$ cat config.mk
export PLATFORM = ihp-sg13g2
export DESIGN_NAME = writeback_stage_vec_flat
export DESIGN_NICKNAME = d
export VERILOG_FILES = /design/src/rtl/writeback_stage_vec_if.sv /design/src/rtl/writeback_stage_vec.sv /design/src/flat_wrapper.sv
export SDC_FILE = /design/constraint.sdc
export NUM_CORES = 1
export LEC_CHECK = 0
export BUFFER_PORTS_ARGS = -buffer_cell sg13g2_buf_2
export CORE_ASPECT_RATIO = 0.8
export CORE_MARGIN = 24
export CORE_UTILIZATION = 45
export CTS_CLUSTER_SIZE = 7
export DETAILED_ROUTE_END_ITERATION = 16
export MAX_ROUTING_LAYER = Metal4
export PLACE_DENSITY = 0.73
export SLEW_MARGIN = 25
export SYNTH_ARGS = -nofsm -noshare
export SYNTH_HDL_FRONTEND = slang
export SYNTH_SLANG_ARGS = --single-unit
$ cat constraint.sdc
create_clock -name clk -period 1.55 [get_ports clk]
set_input_delay 0.155 -clock clk [delete_from_list [all_inputs] [get_ports clk]]
set_output_delay 0.155 -clock clk [all_outputs]
set_load 0.005 [all_outputs]
$ cat src/rtl/writeback_stage_vec_if.sv
// Writeback stage bus: MEM-side instruction handshake plus register-file write handshake.
// The slave modport is the writeback stage; the master modport drives it.
interface writeback_stage_vec_if #(
    parameter int LANES  = 4,
    parameter int LANE_W = 32,
    parameter int PC_W   = 32,
    parameter int RD_W   = 5
);
    logic                      in_valid;
    logic                      in_ready;
    logic [1:0]                ResultSrcW;
    logic [PC_W-1:0]           PCPlus4W;
    logic [LANES*LANE_W-1:0]   ALU_ResultW;
    logic [LANES*LANE_W-1:0]   ReadDataW;
    logic [RD_W-1:0]           RdW;
    logic                      RegWriteW;
    logic [LANES-1:0]          LaneMaskW;
    logic                      wb_valid;
    logic                      wb_ready;
    logic [LANES*LANE_W-1:0]   ResultW;
    logic [RD_W-1:0]           wb_rd;
    logic [LANES-1:0]          wb_lane_we;

    modport slave (
        input  in_valid, ResultSrcW, PCPlus4W, ALU_ResultW, ReadDataW,
               RdW, RegWriteW, LaneMaskW, wb_ready,
        output in_ready, wb_valid, ResultW, wb_rd, wb_lane_we
    );

    modport master (
        output in_valid, ResultSrcW, PCPlus4W, ALU_ResultW, ReadDataW,
               RdW, RegWriteW, LaneMaskW, wb_ready,
        input  in_ready, wb_valid, ResultW, wb_rd, wb_lane_we
    );
endinterface

$ cat src/rtl/writeback_stage_vec.sv
// Vector writeback stage: per-lane result select, drop of non-writing instructions,
// and a DEPTH-entry FIFO that decouples MEM from register-file write-port stalls.
module writeback_stage_vec #(
    parameter int LANES  = 4,
    parameter int LANE_W = 32,
    parameter int PC_W   = 32,
    parameter int RD_W   = 5,
    parameter int DEPTH  = 2
) (
    input  logic                         clk,
    input  logic                         rst,
    writeback_stage_vec_if.slave         bus,
    output logic [$clog2(DEPTH+1)-1:0]   occupancy,
    output logic [15:0]                  drop_count
);
    localparam int DW    = LANES * LANE_W;
    localparam int PTR_W = (DEPTH > 1) ? $clog2(DEPTH) : 1;
    localparam int OCC_W = $clog2(DEPTH + 1);

    logic [DW-1:0]     sel_data;
    logic [LANES-1:0]  eff_we;
    logic [LANE_W-1:0] lane_sel [LANES];

    logic [PTR_W-1:0]  head_q, head_d, tail_q, tail_d;
    logic [OCC_W-1:0]  occ_q, occ_d;
    logic [15:0]       drop_q, drop_d;

    logic [DW-1:0]     data_mem [DEPTH];
    logic [RD_W-1:0]   rd_mem   [DEPTH];
    logic [LANES-1:0]  we_mem   [DEPTH];

    logic in_ready, wb_valid, accept, no_write, enq, deq;

    function automatic logic [PTR_W-1:0] ptr_inc(input logic [PTR_W-1:0] p);
        return (p == PTR_W'(DEPTH - 1)) ? '0 : p + PTR_W'(1);
    endfunction

    // Lane 0 is the only lane that can carry the return address.
    for (genvar gi = 0; gi < LANES; gi++) begin : g_lane
        logic [LANE_W-1:0] pc_lane;
        if (gi == 0) begin : g_pc
            assign pc_lane = LANE_W'(bus.PCPlus4W);
        end else begin : g_zero
            assign pc_lane = '0;
        end
        assign lane_sel[gi] =
            (bus.ResultSrcW == 2'b00) ? bus.ALU_ResultW[gi*LANE_W +: LANE_W] :
            (bus.ResultSrcW == 2'b01) ? bus.ReadDataW[gi*LANE_W +: LANE_W]   :
            (bus.ResultSrcW == 2'b10) ? pc_lane                              :
                                        bus.ALU_ResultW[LANE_W-1:0];
        assign sel_data[gi*LANE_W +: LANE_W] = lane_sel[gi];
    end

    assign eff_we = (bus.ResultSrcW == 2'b10) ? (bus.LaneMaskW & LANES'(1)) : bus.LaneMaskW;

    assign in_ready = (occ_q < OCC_W'(DEPTH));
    assign wb_valid = (occ_q != '0);

    always_comb begin
        accept   = bus.in_valid && in_ready;
        no_write = !bus.RegWriteW || (bus.RdW == '0) || (eff_we == '0);
        enq      = accept && !no_write;
        deq      = wb_valid && bus.wb_ready;
        head_d   = head_q;
        tail_d   = tail_q;
        occ_d    = occ_q;
        drop_d   = drop_q;
        if (deq) head_d = ptr_inc(head_q);
        if (enq) tail_d = ptr_inc(tail_q);
        case ({enq, deq})
            2'b10:   occ_d = occ_q + OCC_W'(1);
            2'b01:   occ_d = occ_q - OCC_W'(1);
            default: occ_d = occ_q;
        endcase
        if (accept && no_write && (drop_q != 16'hFFFF)) drop_d = drop_q + 16'd1;
    end

    always_ff @(posedge clk or negedge rst) begin
        if (!rst) begin
            head_q <= '0;
            tail_q <= '0;
            occ_q  <= '0;
            drop_q <= '0;
        end else begin
            head_q <= head_d;
            tail_q <= tail_d;
            occ_q  <= occ_d;
            drop_q <= drop_d;
        end
    end

    // Entry storage is never reset; outputs are masked by wb_valid instead.
    always_ff @(posedge clk) begin
        if (enq) begin
            data_mem[tail_q] <= sel_data;
            rd_mem[tail_q]   <= bus.RdW;
            we_mem[tail_q]   <= eff_we;
        end
    end

    assign bus.in_ready   = in_ready;
    assign bus.wb_valid   = wb_valid;
    assign bus.ResultW    = wb_valid ? data_mem[head_q] : '0;
    assign bus.wb_rd      = wb_valid ? rd_mem[head_q]   : '0;
    assign bus.wb_lane_we = wb_valid ? we_mem[head_q]   : '0;
    assign occupancy      = occ_q;
    assign drop_count     = drop_q;
endmodule

$ cat src/flat_wrapper.sv
// flat-port wrapper written by rule: the top's interface ports become plain ports
module writeback_stage_vec_flat 
#(
    parameter int LANES  = 4,
    parameter int LANE_W = 32,
    parameter int PC_W   = 32,
    parameter int RD_W   = 5,
    parameter int DEPTH  = 2
)
  (clk, rst, occupancy, drop_count, bus_in_valid, bus_ResultSrcW, bus_PCPlus4W, bus_ALU_ResultW, bus_ReadDataW, bus_RdW, bus_RegWriteW, bus_LaneMaskW, bus_wb_ready, bus_in_ready, bus_wb_valid, bus_ResultW, bus_wb_rd, bus_wb_lane_we);
  writeback_stage_vec_if #(.LANES(LANES), .LANE_W(LANE_W), .PC_W(PC_W), .RD_W(RD_W)) bus_i ();
  input  logic clk;
  input  logic rst;
  output logic [$clog2(DEPTH+1)-1:0] occupancy;
  output logic [15:0] drop_count;
  input wire logic [$bits(bus_i.in_valid)-1:0] bus_in_valid;
  input wire logic [$bits(bus_i.ResultSrcW)-1:0] bus_ResultSrcW;
  input wire logic [$bits(bus_i.PCPlus4W)-1:0] bus_PCPlus4W;
  input wire logic [$bits(bus_i.ALU_ResultW)-1:0] bus_ALU_ResultW;
  input wire logic [$bits(bus_i.ReadDataW)-1:0] bus_ReadDataW;
  input wire logic [$bits(bus_i.RdW)-1:0] bus_RdW;
  input wire logic [$bits(bus_i.RegWriteW)-1:0] bus_RegWriteW;
  input wire logic [$bits(bus_i.LaneMaskW)-1:0] bus_LaneMaskW;
  input wire logic [$bits(bus_i.wb_ready)-1:0] bus_wb_ready;
  output wire logic [$bits(bus_i.in_ready)-1:0] bus_in_ready;
  output wire logic [$bits(bus_i.wb_valid)-1:0] bus_wb_valid;
  output wire logic [$bits(bus_i.ResultW)-1:0] bus_ResultW;
  output wire logic [$bits(bus_i.wb_rd)-1:0] bus_wb_rd;
  output wire logic [$bits(bus_i.wb_lane_we)-1:0] bus_wb_lane_we;
  assign bus_i.in_valid = bus_in_valid;
  assign bus_i.ResultSrcW = bus_ResultSrcW;
  assign bus_i.PCPlus4W = bus_PCPlus4W;
  assign bus_i.ALU_ResultW = bus_ALU_ResultW;
  assign bus_i.ReadDataW = bus_ReadDataW;
  assign bus_i.RdW = bus_RdW;
  assign bus_i.RegWriteW = bus_RegWriteW;
  assign bus_i.LaneMaskW = bus_LaneMaskW;
  assign bus_i.wb_ready = bus_wb_ready;
  assign bus_in_ready = bus_i.in_ready;
  assign bus_wb_valid = bus_i.wb_valid;
  assign bus_ResultW = bus_i.ResultW;
  assign bus_wb_rd = bus_i.wb_rd;
  assign bus_wb_lane_we = bus_i.wb_lane_we;
  writeback_stage_vec #(.LANES(LANES), .LANE_W(LANE_W), .PC_W(PC_W), .RD_W(RD_W), .DEPTH(DEPTH)) u_core (.clk(clk), .rst(rst), .bus(bus_i), .occupancy(occupancy), .drop_count(drop_count));
endmodule
Word level (Yosys, flattened, before mapping)
Memory sizes are Yosys's and may differ from the RTL's.
Index checks and enable logic that the tools add are counted.
Widths: inputs -> output; s select.
{ "op_classes": {"n_addsub": 5, "magnitude_cmp": 1, "n_eq_ne": 5, "mux": 19, "reduce_logical": 14} }
{ "op_table": {"columns": ["op", "n"], "rows": [
  ["$mux 32", 10],
  ["$mux 128", 1],
  ["$add 16x1->16 const B", 1],
  ["$ne 16x16->1 const B", 1],
  ["$mux 4", 2],
  ["$logic_and 1x1->1", 5],
  ["$logic_not 5->1", 1],
  ["$mux 5", 1],
  ["$eq 2x1->1 const B", 2],
  ["$eq 2x2->1 const B", 2],
  ["$logic_not 4->1", 1],
  ["$mux 1", 4],
  ["$pmux 2 s2", 1],
  ["$reduce_bool 2->1", 2],
  ["$add 1x1->1 const B", 2],
  ["$add 2x1->2 const B", 1],
  ["$logic_not 1->1", 2],
  ["$logic_not 2->1", 1],
  ["$logic_or 1x1->1", 2],
  ["$lt 2x2->1 const B", 1],
  ["$sub 2x1->2 const B", 1]
]} }
{ "word_totals": {"regBits": 20, "ramBits": 274, "input_bits": 304, "out_inout_bits": 157, "wordCells": 51, "memories": 3} }
{ "memory_table": {"columns": ["name", "depth", "width", "read_ports", "rd_clocked_by_memory_dff", "wr", "line_no", "rtl"], "rows": [
  ["u_core.data_mem", 2, 128, 1, 0, 1, "writeback_stage_vec.sv:28", "logic [DW-1:0] data_mem [DEPTH];"],
  ["u_core.rd_mem", 2, 5, 1, 0, 1, "writeback_stage_vec.sv:29", "logic [RD_W-1:0] rd_mem [DEPTH];"],
  ["u_core.we_mem", 2, 4, 1, 0, 1, "writeback_stage_vec.sv:30", "logic [LANES-1:0] we_mem [DEPTH];"]
]} }

Longest topological paths before layout
Gate-level depths: netlist (run 1).
{ "logic_depth": {"ltp_word": 8, "ltp_mapped": 10, "depth_no_buf": 5} }

Worst setup path after synthesis (run 1)
No wires, ideal clock.
{ "synth_timing": {"path_type": "register -> register", "from": "register u_core.drop_q[0], in the netlist u_core.drop_count[0]", "to": "register u_core.drop_q[14], in the netlist u_core.drop_count[14]", "setup_time_ns": 0.118, "arrival_ns": 1.198, "t_required_ns": 1.432, "setup_slack_ns": 0.234, "stages_incl_launch_ff": 9, "n_path_buf": 3, "period_less_slack_ns": 1.316, "cell_sequence": "dfrbpq_1 -> and3_2 -> buf_8 -> and4_1 -> buf_8 -> and3_2 -> buf_8 -> nand4_1 -> mux2_1"} }
{ "synth_between": {"elab_chain_cells": 2, "elab_cells_between_ends": 3, "cone_classes": "1 x add/sub; 1 x eq/ne; 1 x reduce/logical"} }
{ "synth_rtl": {"columns": ["item", "line_no", "rtl"], "rows": [
  ["start: declaration", "writeback_stage_vec.sv:26", "logic [15:0] drop_q, drop_d;"],
  ["start signal: assignment", "writeback_stage_vec.sv:88", "drop_q <= drop_d;"],
  ["branches (longest 2 deep; another with $add 16x1->16)", null, null]
]} }
Parallel ways; which one is timed is not known.
A chain may end at the register's enable or synchronous reset.

Worst setup path in the final report (run 1)
{ "layout_timing": {"from": "register u_core.occ_q[1], in the netlist u_core.occupancy[1]", "to": "output bus_ResultW[35]"} }
{ "layout_between": {"elab_chain_cells": 2} }
{ "layout_rtl": {"columns": ["item", "line_no", "rtl"], "rows": [
  ["start: declaration", "writeback_stage_vec.sv:25", "logic [OCC_W-1:0] occ_q, occ_d;"],
  ["start signal: assignment", "writeback_stage_vec.sv:82", "occ_q <= '0;"],
  ["start signal: assignment", "writeback_stage_vec.sv:87", "occ_q <= occ_d;"],
  ["$reduce_bool 2->1", "writeback_stage_vec.sv:57", "assign wb_valid = (occ_q != '0);"],
  ["$mux 128", "writeback_stage_vec.sv:103", "assign bus.ResultW = wb_valid ? data_mem[head_q] : '0;"],
  ["end: declaration", "flat_wrapper.sv:27", "output wire logic [$bits(bus_i.ResultW)-1:0] bus_ResultW;"]
]} }
No other way between the ends.

==> summary.txt, run 1 <==
Status
  – Outcome: complete, no violations

Route
  – Remaining design rule violation count: 0
  – Via density per instance: 5.847
  – Metal3 layer wire length in the routed design: 40.54 mm
  – Sum of routed wire length over all layers: 93.08 mm
  – TritonRoute pass-1 iters: 7
  – WL Metal4: 5.588 mm
  – Number of violations reported at the end of detailed-routing iteration 0: 1,150
  – Metal2 wire length: 46.96 mm
  – Antenna-violating nets left: 0
  – Average wire length per cell after detail routing: 33.37 um
  – Total via count in the routed design: 16,310

Placed design
  – Number of input and output port buffers inserted: 460
  – Area of placed instances: roughly 36,000 um^2
  – Routability Congestion: 0.7926
  – Pre-CTS setup slack: -0.03231 ns
  – Detailed-placement wirelength estimate: 78.14 mm

Floorplanning
  – IO Count: around 460
  – Effective utilization at floorplan: 46.13%
  – Area enclosed by the die boundary: just over 90,000 um^2
  – Y dimension of the die: 276.3 um
  – Std-Cell Rows: 59
  – Number of tap instances: 0
  – Core box area: 63,590 um^2
  – Die X: ~330 um

STA
  – Final Critical Period: 1.440 ns
  – Number of max-fanout violations in the final report: 0
  – Final clock period utilization by the worst path: 92.93%
  – Max frequency: 0.6943 GHz
  – Worst Max-Slew Pin Slew: between 0.4 and 0.5 ns
  – Setup clock skew after layout: 0.006033 ns
  – Count of endpoints failing hold in the final timing report: 0
  – Unrepaired setup endpoints after global routing: yes
  – Number of pins exceeding their max-slew limit in the final report: 0
  – Worst slew margin relative to its limit: 80.95%
  – Final count of negative-setup-slack endpoints: 0
  – Final setup margin: 0.1096 ns

Clocking
  – Count of H-tree levels built during CTS: 3
  – Clock transition time at the flip-flop clock pins of the worst setup and hold paths: 0.02 ns
  – Number of buffers inserted during clock tree synthesis: ~50
  – Clock Tree Root: buf_16
  – Max Buffers Root-to-Sink: 3
  – CTS Sinks: 294
  – Clock network latency to the later pin of the worst-skew pair: 0.27 ns
  – TritonCTS clock tree: built

GRT
  – GR Overflow Total: 0
  – Via count of the first global-routing pass: 16,300
  – Pin count of the biggest net entering global routing: 9
  – Initial antenna violation count: 0
  – Total routing usage reported by global routing: 17.60%
  – Global-route wire length before repair: 131.0 mm

Min path
  – Worst hold path depth: 2
  – Worst hold start: bus_RdW[3]
  – Type of the most critical hold path: in2reg
  – Worst min-delay path endpoint: u_core.rd_mem[1][3]

Yosys
  – Number of standard cells after synthesis: 1,871
  – Area leader, netlist: dfrbpq_1
  – Leading register cell type out of synthesis: dfrbpq_1
  – Share of synthesized area occupied by flip-flops and latches: roughly half
  – Syn Area/Cell: 15.68 um^2
  – Count of distinct cell types in the synthesized netlist: 27
  – Area share of the largest cell type after synthesis: between 40% and 50%
  – Total standard cell area after synthesis: 29,330 um^2
  – Biggest area contributors in the synthesized netlist: dfrbpq_1, mux2_1, a21oi_1
  – Number of flip-flops and latches in the synthesized netlist: 294
  – Warnings, synthesis: 1

Cells and area
  – NumNets Final: between 3,000 and 4,000
  – N_diodes: 0
  – Ratio of cells with drive above 1 in the final layout: between 20% and 30%
  – Final standard cell utilization of the core: between 60% and 70%
  – Relative area change from synthesis to final layout: 32.91%
  – Final instance area: 38,980 um^2

Worst setup path
  – Worst endpoint data arrival time: 1.29 ns
  – Max FO, Critical Path: 7
  – Crit Path Class: reg2out
  – Setup slack, reg-to-reg: 0.16 ns
  – Required @ worst endpoint: 1.39 ns
  – Crit-path most repeated cell: buf_2
  – Kind of end point of the critical path: output pin
  – Endpoint of the worst-slack reg-to-reg timing path: u_core.data_mem[0][57]
  – Critical path startpoint category: flip-flop
  – Number of cells on the worst reg-to-reg path: 10
  – Maximum cell stage delay along the critical path: between 0.2 and 0.25 ns
  – Slowest stage cell on the critical path: dfrbpq_1
  – Worst reg2reg startpoint: u_core.occupancy[1]
  – Cell-by-cell trace of the critical path: nor2_2, buf_4, buf_1, buf_2, a21oi_1, buf_2

Power
  – IR Drop Worst-Case VDD: 27,240 uV
  – Lkg Pwr: between 1500 and 2000 nW
  – Areal power density over the cells: 820.7 nW/um^2

Job
  – Max Cap Violations: 0
-- flip-flops by register name, summed over array words and instances (netlist names) --
signal and flops:
u_core.data_mem 256, u_core.tail_q 1, u_core.occupancy 2, u_core.we_mem 8, u_core.head_q 1, u_core.rd_mem 10
u_core.drop_count 16
-- worst max-delay path, delay by kind of cell (launching register included) --
| kind | cells | cell delay, ns |
|---|---|---|
| buffers and inverters | 4 | 0.55 |
| flip-flops | 1 | 0.23 |
| AND/OR/NAND/NOR | 1 | 0.15 |
| AO/OA/AOI/OAI | 1 | 0.09 |
-- area by class of cell --
type,count,area (um^2)
Timing Repair Buffer,748,6724
Clock buffer,57,2586
Tie cell,274,1989
Fill cell,3367,24610
Inverter,135,734.8
Multi-Input combinational cell,1281,12550
Sequential cell,294,14400
-- cells in the final DEF (no fill, tap or decap), drive strengths merged, types with 4 or more instances in the layout --
master and instances:
tiehi 274, buf 805, nand2b 142, a21oi 236, nand2 280, and3 4, o21ai 234, nand4 7
nand3 10, inv 135, nor2 103, mux2 146, xnor2 9, dfrbpq 294, a22oi 97
-- cells by family (layout without fill, tap and decap cells) --
logic type,count (synthesis),in the layout,synth area share [%]
XOR/XNOR,11,11,0.5445
buffers and inverters,295,940,8.124
AO/OA/AOI/OAI,568,568,18.17
AND/OR/NAND/NOR,556,556,14.99
multiplexers,146,146,9.033
flip-flops,294,294,49.11
other,1,274,0.02475
-- per-stage QoR --
step | hold WS (ns) | power [mW] | setup TNS (ns) | std cells
2_1_floorplan | 0.2520 | 20.44 | 0 | 2144
3_3_place_gp | 0.2717 | 23.72 | -0.001107 | 2726
3_5_place_dp | 0.2759 | 24.04 | -0.03231 | 2728
4_1_cts | 0.05008 | 31.90 | 0 | 2786
5_1_grt | 0.05955 | 33.39 | -0.1552 | 2789
6_report | 0.09131 | 31.99 | 0 | 2789
-- synth_stat cells, types with 9 or more instances --
| library cell | instances |
|---|---|
| o21ai_1 | 234 |
| dfrbpq_1 | 294 |
| buf_8 | 16 |
| nand2_1 | 280 |
| buf_4 | 23 |
| nor2_1 | 103 |
| mux2_1 | 146 |
| a21oi_1 | 236 |
| nand3_1 | 10 |
| buf_1 | 89 |
| xnor2_1 | 9 |
| a22oi_1 | 97 |
| buf_2 | 32 |
| nand2b_1 | 141 |
| inv_1 | 135 |
-- worst max-delay path by stage --
stage                         start                      to  cells past startpoint
2_1_floorplan  u_core.drop_count[0]   u_core.drop_count[14]                      8
3_3_place_gp      bus_ResultSrcW[1]  u_core.data_mem[0][95]                      8
3_5_place_dp      bus_ResultSrcW[1]  u_core.data_mem[0][95]                      8
4_1_cts         u_core.occupancy[1]         bus_ResultW[39]                      6
5_1_grt         u_core.occupancy[1]         bus_ResultW[35]                      6
6_report        u_core.occupancy[1]         bus_ResultW[35]                      6
-- timing repair --
action	CTS	global route
setup buffers	1	3
endpoints found under the setup margin	95	63
pin swaps	1	2
hold buffers	0	0
endpoints found under the hold margin	0	0
gates resized for setup	9	21
-- routing by layer --
layer | up-vias | part of all wire, % | track usage (%)
Metal5 | - | 0 | -
Metal3 | 596 | 44 | 19.95
Metal4 | 0 | 6.0 | 0.9771
Metal2 | 7643 | 50 | 31.24
Metal1 | 8067 | - | -
-- power breakdown --
| group | switching, mW | internal, mW |
|---|---|---|
| clock network | 2.49 | 5.34 |
| logic | 4.23 | 3.91 |
| registers | 1.21 | 14.8 |
(Power assumes the default switching activity.)
==> run 2: changes to the inputs <==
- clock period: 1.55 -> 1.85 ns (I/O delays scaled with it)
==> run 2 against run 1 <==
Net effect:
- critical path depth stayed put
- first-iteration DRC count rose by 0.43%
- via count is 0.80% lower
- hold slack gained 0.033 ns
- sequential cell count unchanged
- die area stayed put
- clock power decreased by 16%
- global-route usage shrank 0.11 points
- sequential share of layout area up 0.34 points
- combinational power down 19%
- largest cell class unchanged
==> summary.txt, run 2 (synthesized netlist as in run 1, its figures left out) <==
Cells and area
  – Most frequent cells in the layout: buf_2, dfrbpq_1, nand2_1
  – Final instance area: 38,630 um^2 (-0.91%)
  – NumNets Final: 3,072 (-0.55%)
  – Relative area change from synthesis to final layout: 31.70%
  – Filler Cell Count: 3,399 (+0.95%)
  – N_diodes: 0 (unchanged)
  – Flip-flop count of the largest register, all copies and words added: 256 (unchanged)
  – Final standard cell utilization of the core: 60.75% (-0.56 points)
  – Ratio of cells with drive above 1 in the final layout: 19.91% (-2.4 points)
  – Register with the highest flop count: u_core.data_mem
  – Most frequent standard cell in the layout excluding fill and tap cells: buf_2

Route
  – WL Metal4: 4.553 mm (-19%)
  – Remaining design rule violation count: 0 (unchanged)
  – Number of violations reported at the end of detailed-routing iteration 0: 1,155 (+0.43%)
  – Metal3 layer wire length in the routed design: 39.86 mm (-1.7%)
  – Sum of routed wire length over all layers: 92.52 mm (-0.60%)
  – Antenna-violating nets left: 0 (unchanged)
  – TritonRoute pass-1 iters: 5 (-2)
  – Total via count in the routed design: 16,180 (-0.80%)
  – Metal2 wire length: 48.10 mm (+2.4%)
  – Via density per instance: 5.835 (-0.19%)
  – Average wire length per cell after detail routing: 33.38 um (about the same)

STA
  – Summed negative setup slack over all endpoints: 0 ns (unchanged)
  – Setup clock skew after layout: 0.007297 ns (+0.001264 ns)
  – Worst Max-Slew Pin Slew: 0.4732 ns (-0.004347 ns)
  – Final clock period utilization by the worst path: between 80 and 90%
  – Worst slew margin relative to its limit: 81.13% (+0.17 points)
  – Max frequency: 0.6032 GHz
  – Final count of negative-setup-slack endpoints: 0 (unchanged)
  – Final Critical Period: about 1.7 ns
  – Number of pins exceeding their max-slew limit in the final report: 0 (unchanged)
  – Unrepaired setup endpoints after global routing: no
  – Count of endpoints failing hold in the final timing report: 0 (unchanged)
  – Number of max-fanout violations in the final report: 0 (unchanged)

Floorplanning
  – Core box area: 63,590 um^2 (unchanged)
  – Number of tap instances: 0 (unchanged)
  – Die X: 333.4 um (unchanged)
  – Area enclosed by the die boundary: 92,140 um^2 (unchanged)
  – Y dimension of the die: 276.3 um (unchanged)
  – Effective utilization at floorplan: 46.13% (unchanged)
  – Std-Cell Rows: 59 (unchanged)
  – IO Count: 461 (unchanged)

Worst setup path
  – Total buffers and inverters traversed by the critical path: 4 (unchanged)
  – Setup slack, reg-to-reg: 0.43 ns (+0.27 ns)
  – Maximum cell stage delay along the critical path: 0.27 ns (+0.04 ns)
  – Required @ worst endpoint: 1.66 ns (+0.27 ns)
  – Critical path startpoint category: flip-flop
  – Max FO, Critical Path: 8 (+1)
  – Kind of end point of the critical path: output pin
  – Slowest stage cell on the critical path: dfrbpq_1
  – Cell-by-cell trace of the critical path: buf_2, buf_1, buf_1, nand2_1, a21oi_1, buf_2
  – Worst endpoint data arrival time: 1.47 ns (+0.18 ns)
  – Worst path top cell family by delay: buffers and inverters
  – Crit Path Class: reg2out

Clocking
  – Post-CTS setup buffer count: 0 (-1)
  – Max Buffers Root-to-Sink: 3 (unchanged)
  – Clock Tree Root: buf_16
  – CTS Sinks: 294 (unchanged)
  – Hold buffer count at CTS: 0 (unchanged)
  – Number of buffers inserted during clock tree synthesis: 51 (unchanged)
  – Clock network latency to the later pin of the worst-skew pair: 0.27 ns (about the same)
  – Count of H-tree levels built during CTS: 3 (unchanged)
  – Number of gates given a new drive strength after cts: 0 (-9)
  – Clock transition time at the flip-flop clock pins of the worst setup and hold paths: 0.02 ns (about the same)
  – TritonCTS clock tree: built

Power
  – Lkg Pwr: 1810 nW (+0.76%)
  – Clock network power share: 24.6% (about the same)
  – Cell internal power dissipation: 19.97 mW (-17%)
  – Fraction of power consumed by combinational cells: 24.9% (-0.6 points)
  – Switching power share of the total: 24.86% (+0.068 points)
  – Switching power of the nets: 6.607 mW (-17%)
  – Share of power burned in registers: 50.5% (+0.4 points)
  – Areal power density over the cells: 688.1 nW/um^2 (-16%)
  – IR Drop Worst-Case VDD: 11,560 uV (-58%)

GRT
  – Pin count of the biggest net entering global routing: 9 (unchanged)
  – Via count of the first global-routing pass: 16,150 (-0.92%)
  – Global-route wire length before repair: 130.5 mm (-0.35%)
  – Initial antenna violation count: 0 (unchanged)
  – GR Overflow Total: 0 (unchanged)
  – Total routing usage reported by global routing: 17.49% (-0.11 points)

Status
  – Outcome: complete, no violations

Min path
  – Type of the most critical hold path: in2async

Placed design
  – Number of input and output port buffers inserted: 460 (unchanged)
  – Detailed-placement wirelength estimate: 77.31 mm (-1.1%)
  – Area of placed instances: 36,040 um^2 (-0.65%)
  – Routability Congestion: 0.7892 (-0.43%)

Job
  – Max Cap Violations: 0 (unchanged)
==> run 2: cell count changes in the layout (fill, tap and decap cells not counted) <==
cell and delta:
a21oi_1 +1, a21oi_2 -1, buf_1 +51, buf_2 -55, buf_4 -10, buf_8 -3
nor2_1 +1, nor2_2 -1
==> run 2: metal layers <==
layer | up-vias | track usage (%) | share of wire, %
Metal5 | - | - | 0
Metal4 | 0 | 0.5946 | 4.9
Metal3 | 530 | 19.68 | 43
Metal2 | 7605 | 31.61 | 52
Metal1 | 8041 | - | -
==> run 2: final cells by class <==
type	instances	area (um^2)	area share [%]
repair buffers	731	6379	16.51
flip-flops and latches	294	14400	37.29
multi-input cells	1281	12540	32.46
tie cells	274	1989	5.148
clock buffers	57	2586	6.693
inverters	135	734.8	1.902
==> run 2: final timing paths <==
kind / startpoint / end / cells past startpoint
worst max-delay path: u_core.head_q / bus_ResultW[38] / 6
worst min-delay path: rst / u_core.drop_count[14] / 1
worst max register to register: u_core.occupancy[1] / u_core.data_mem[1][124] / 7
worst min register to register: u_core.data_mem[0][110] / u_core.data_mem[0][110] / 2
max in group asynchronous: rst / u_core.drop_count[4] / 3
min in group clk: bus_LaneMaskW[2] / u_core.we_mem[1][2] / 3
==> run 2: through the flow <==
step                setup WS [ns]  std cells  total power, mW  hold slack [ns]
finish                     0.1920       2772            26.58           0.1244
global route              0.06756       2772            27.74          0.08616
CTS                        0.1965       2772            26.58          0.08337
detailed placement         0.1889       2715            20.03           0.2763
global placement           0.2743       2715            19.75           0.2713
floorplan                  0.5339       2144            17.13           0.2628
==> run 2: power groups by stage <==
| stage | clock, mW | sequential, mW | combinational, mW |
|---|---|---|---|
| 3_5_place_dp | 0 | 13.5 | 6.57 |
| 3_3_place_gp | 0 | 13.4 | 6.39 |
| 5_1_grt | 6.80 | 13.6 | 7.35 |
| 2_1_floorplan | 0 | 13.1 | 4.03 |
| 4_1_cts | 6.56 | 13.4 | 6.62 |
| 6_report | 6.54 | 13.4 | 6.62 |
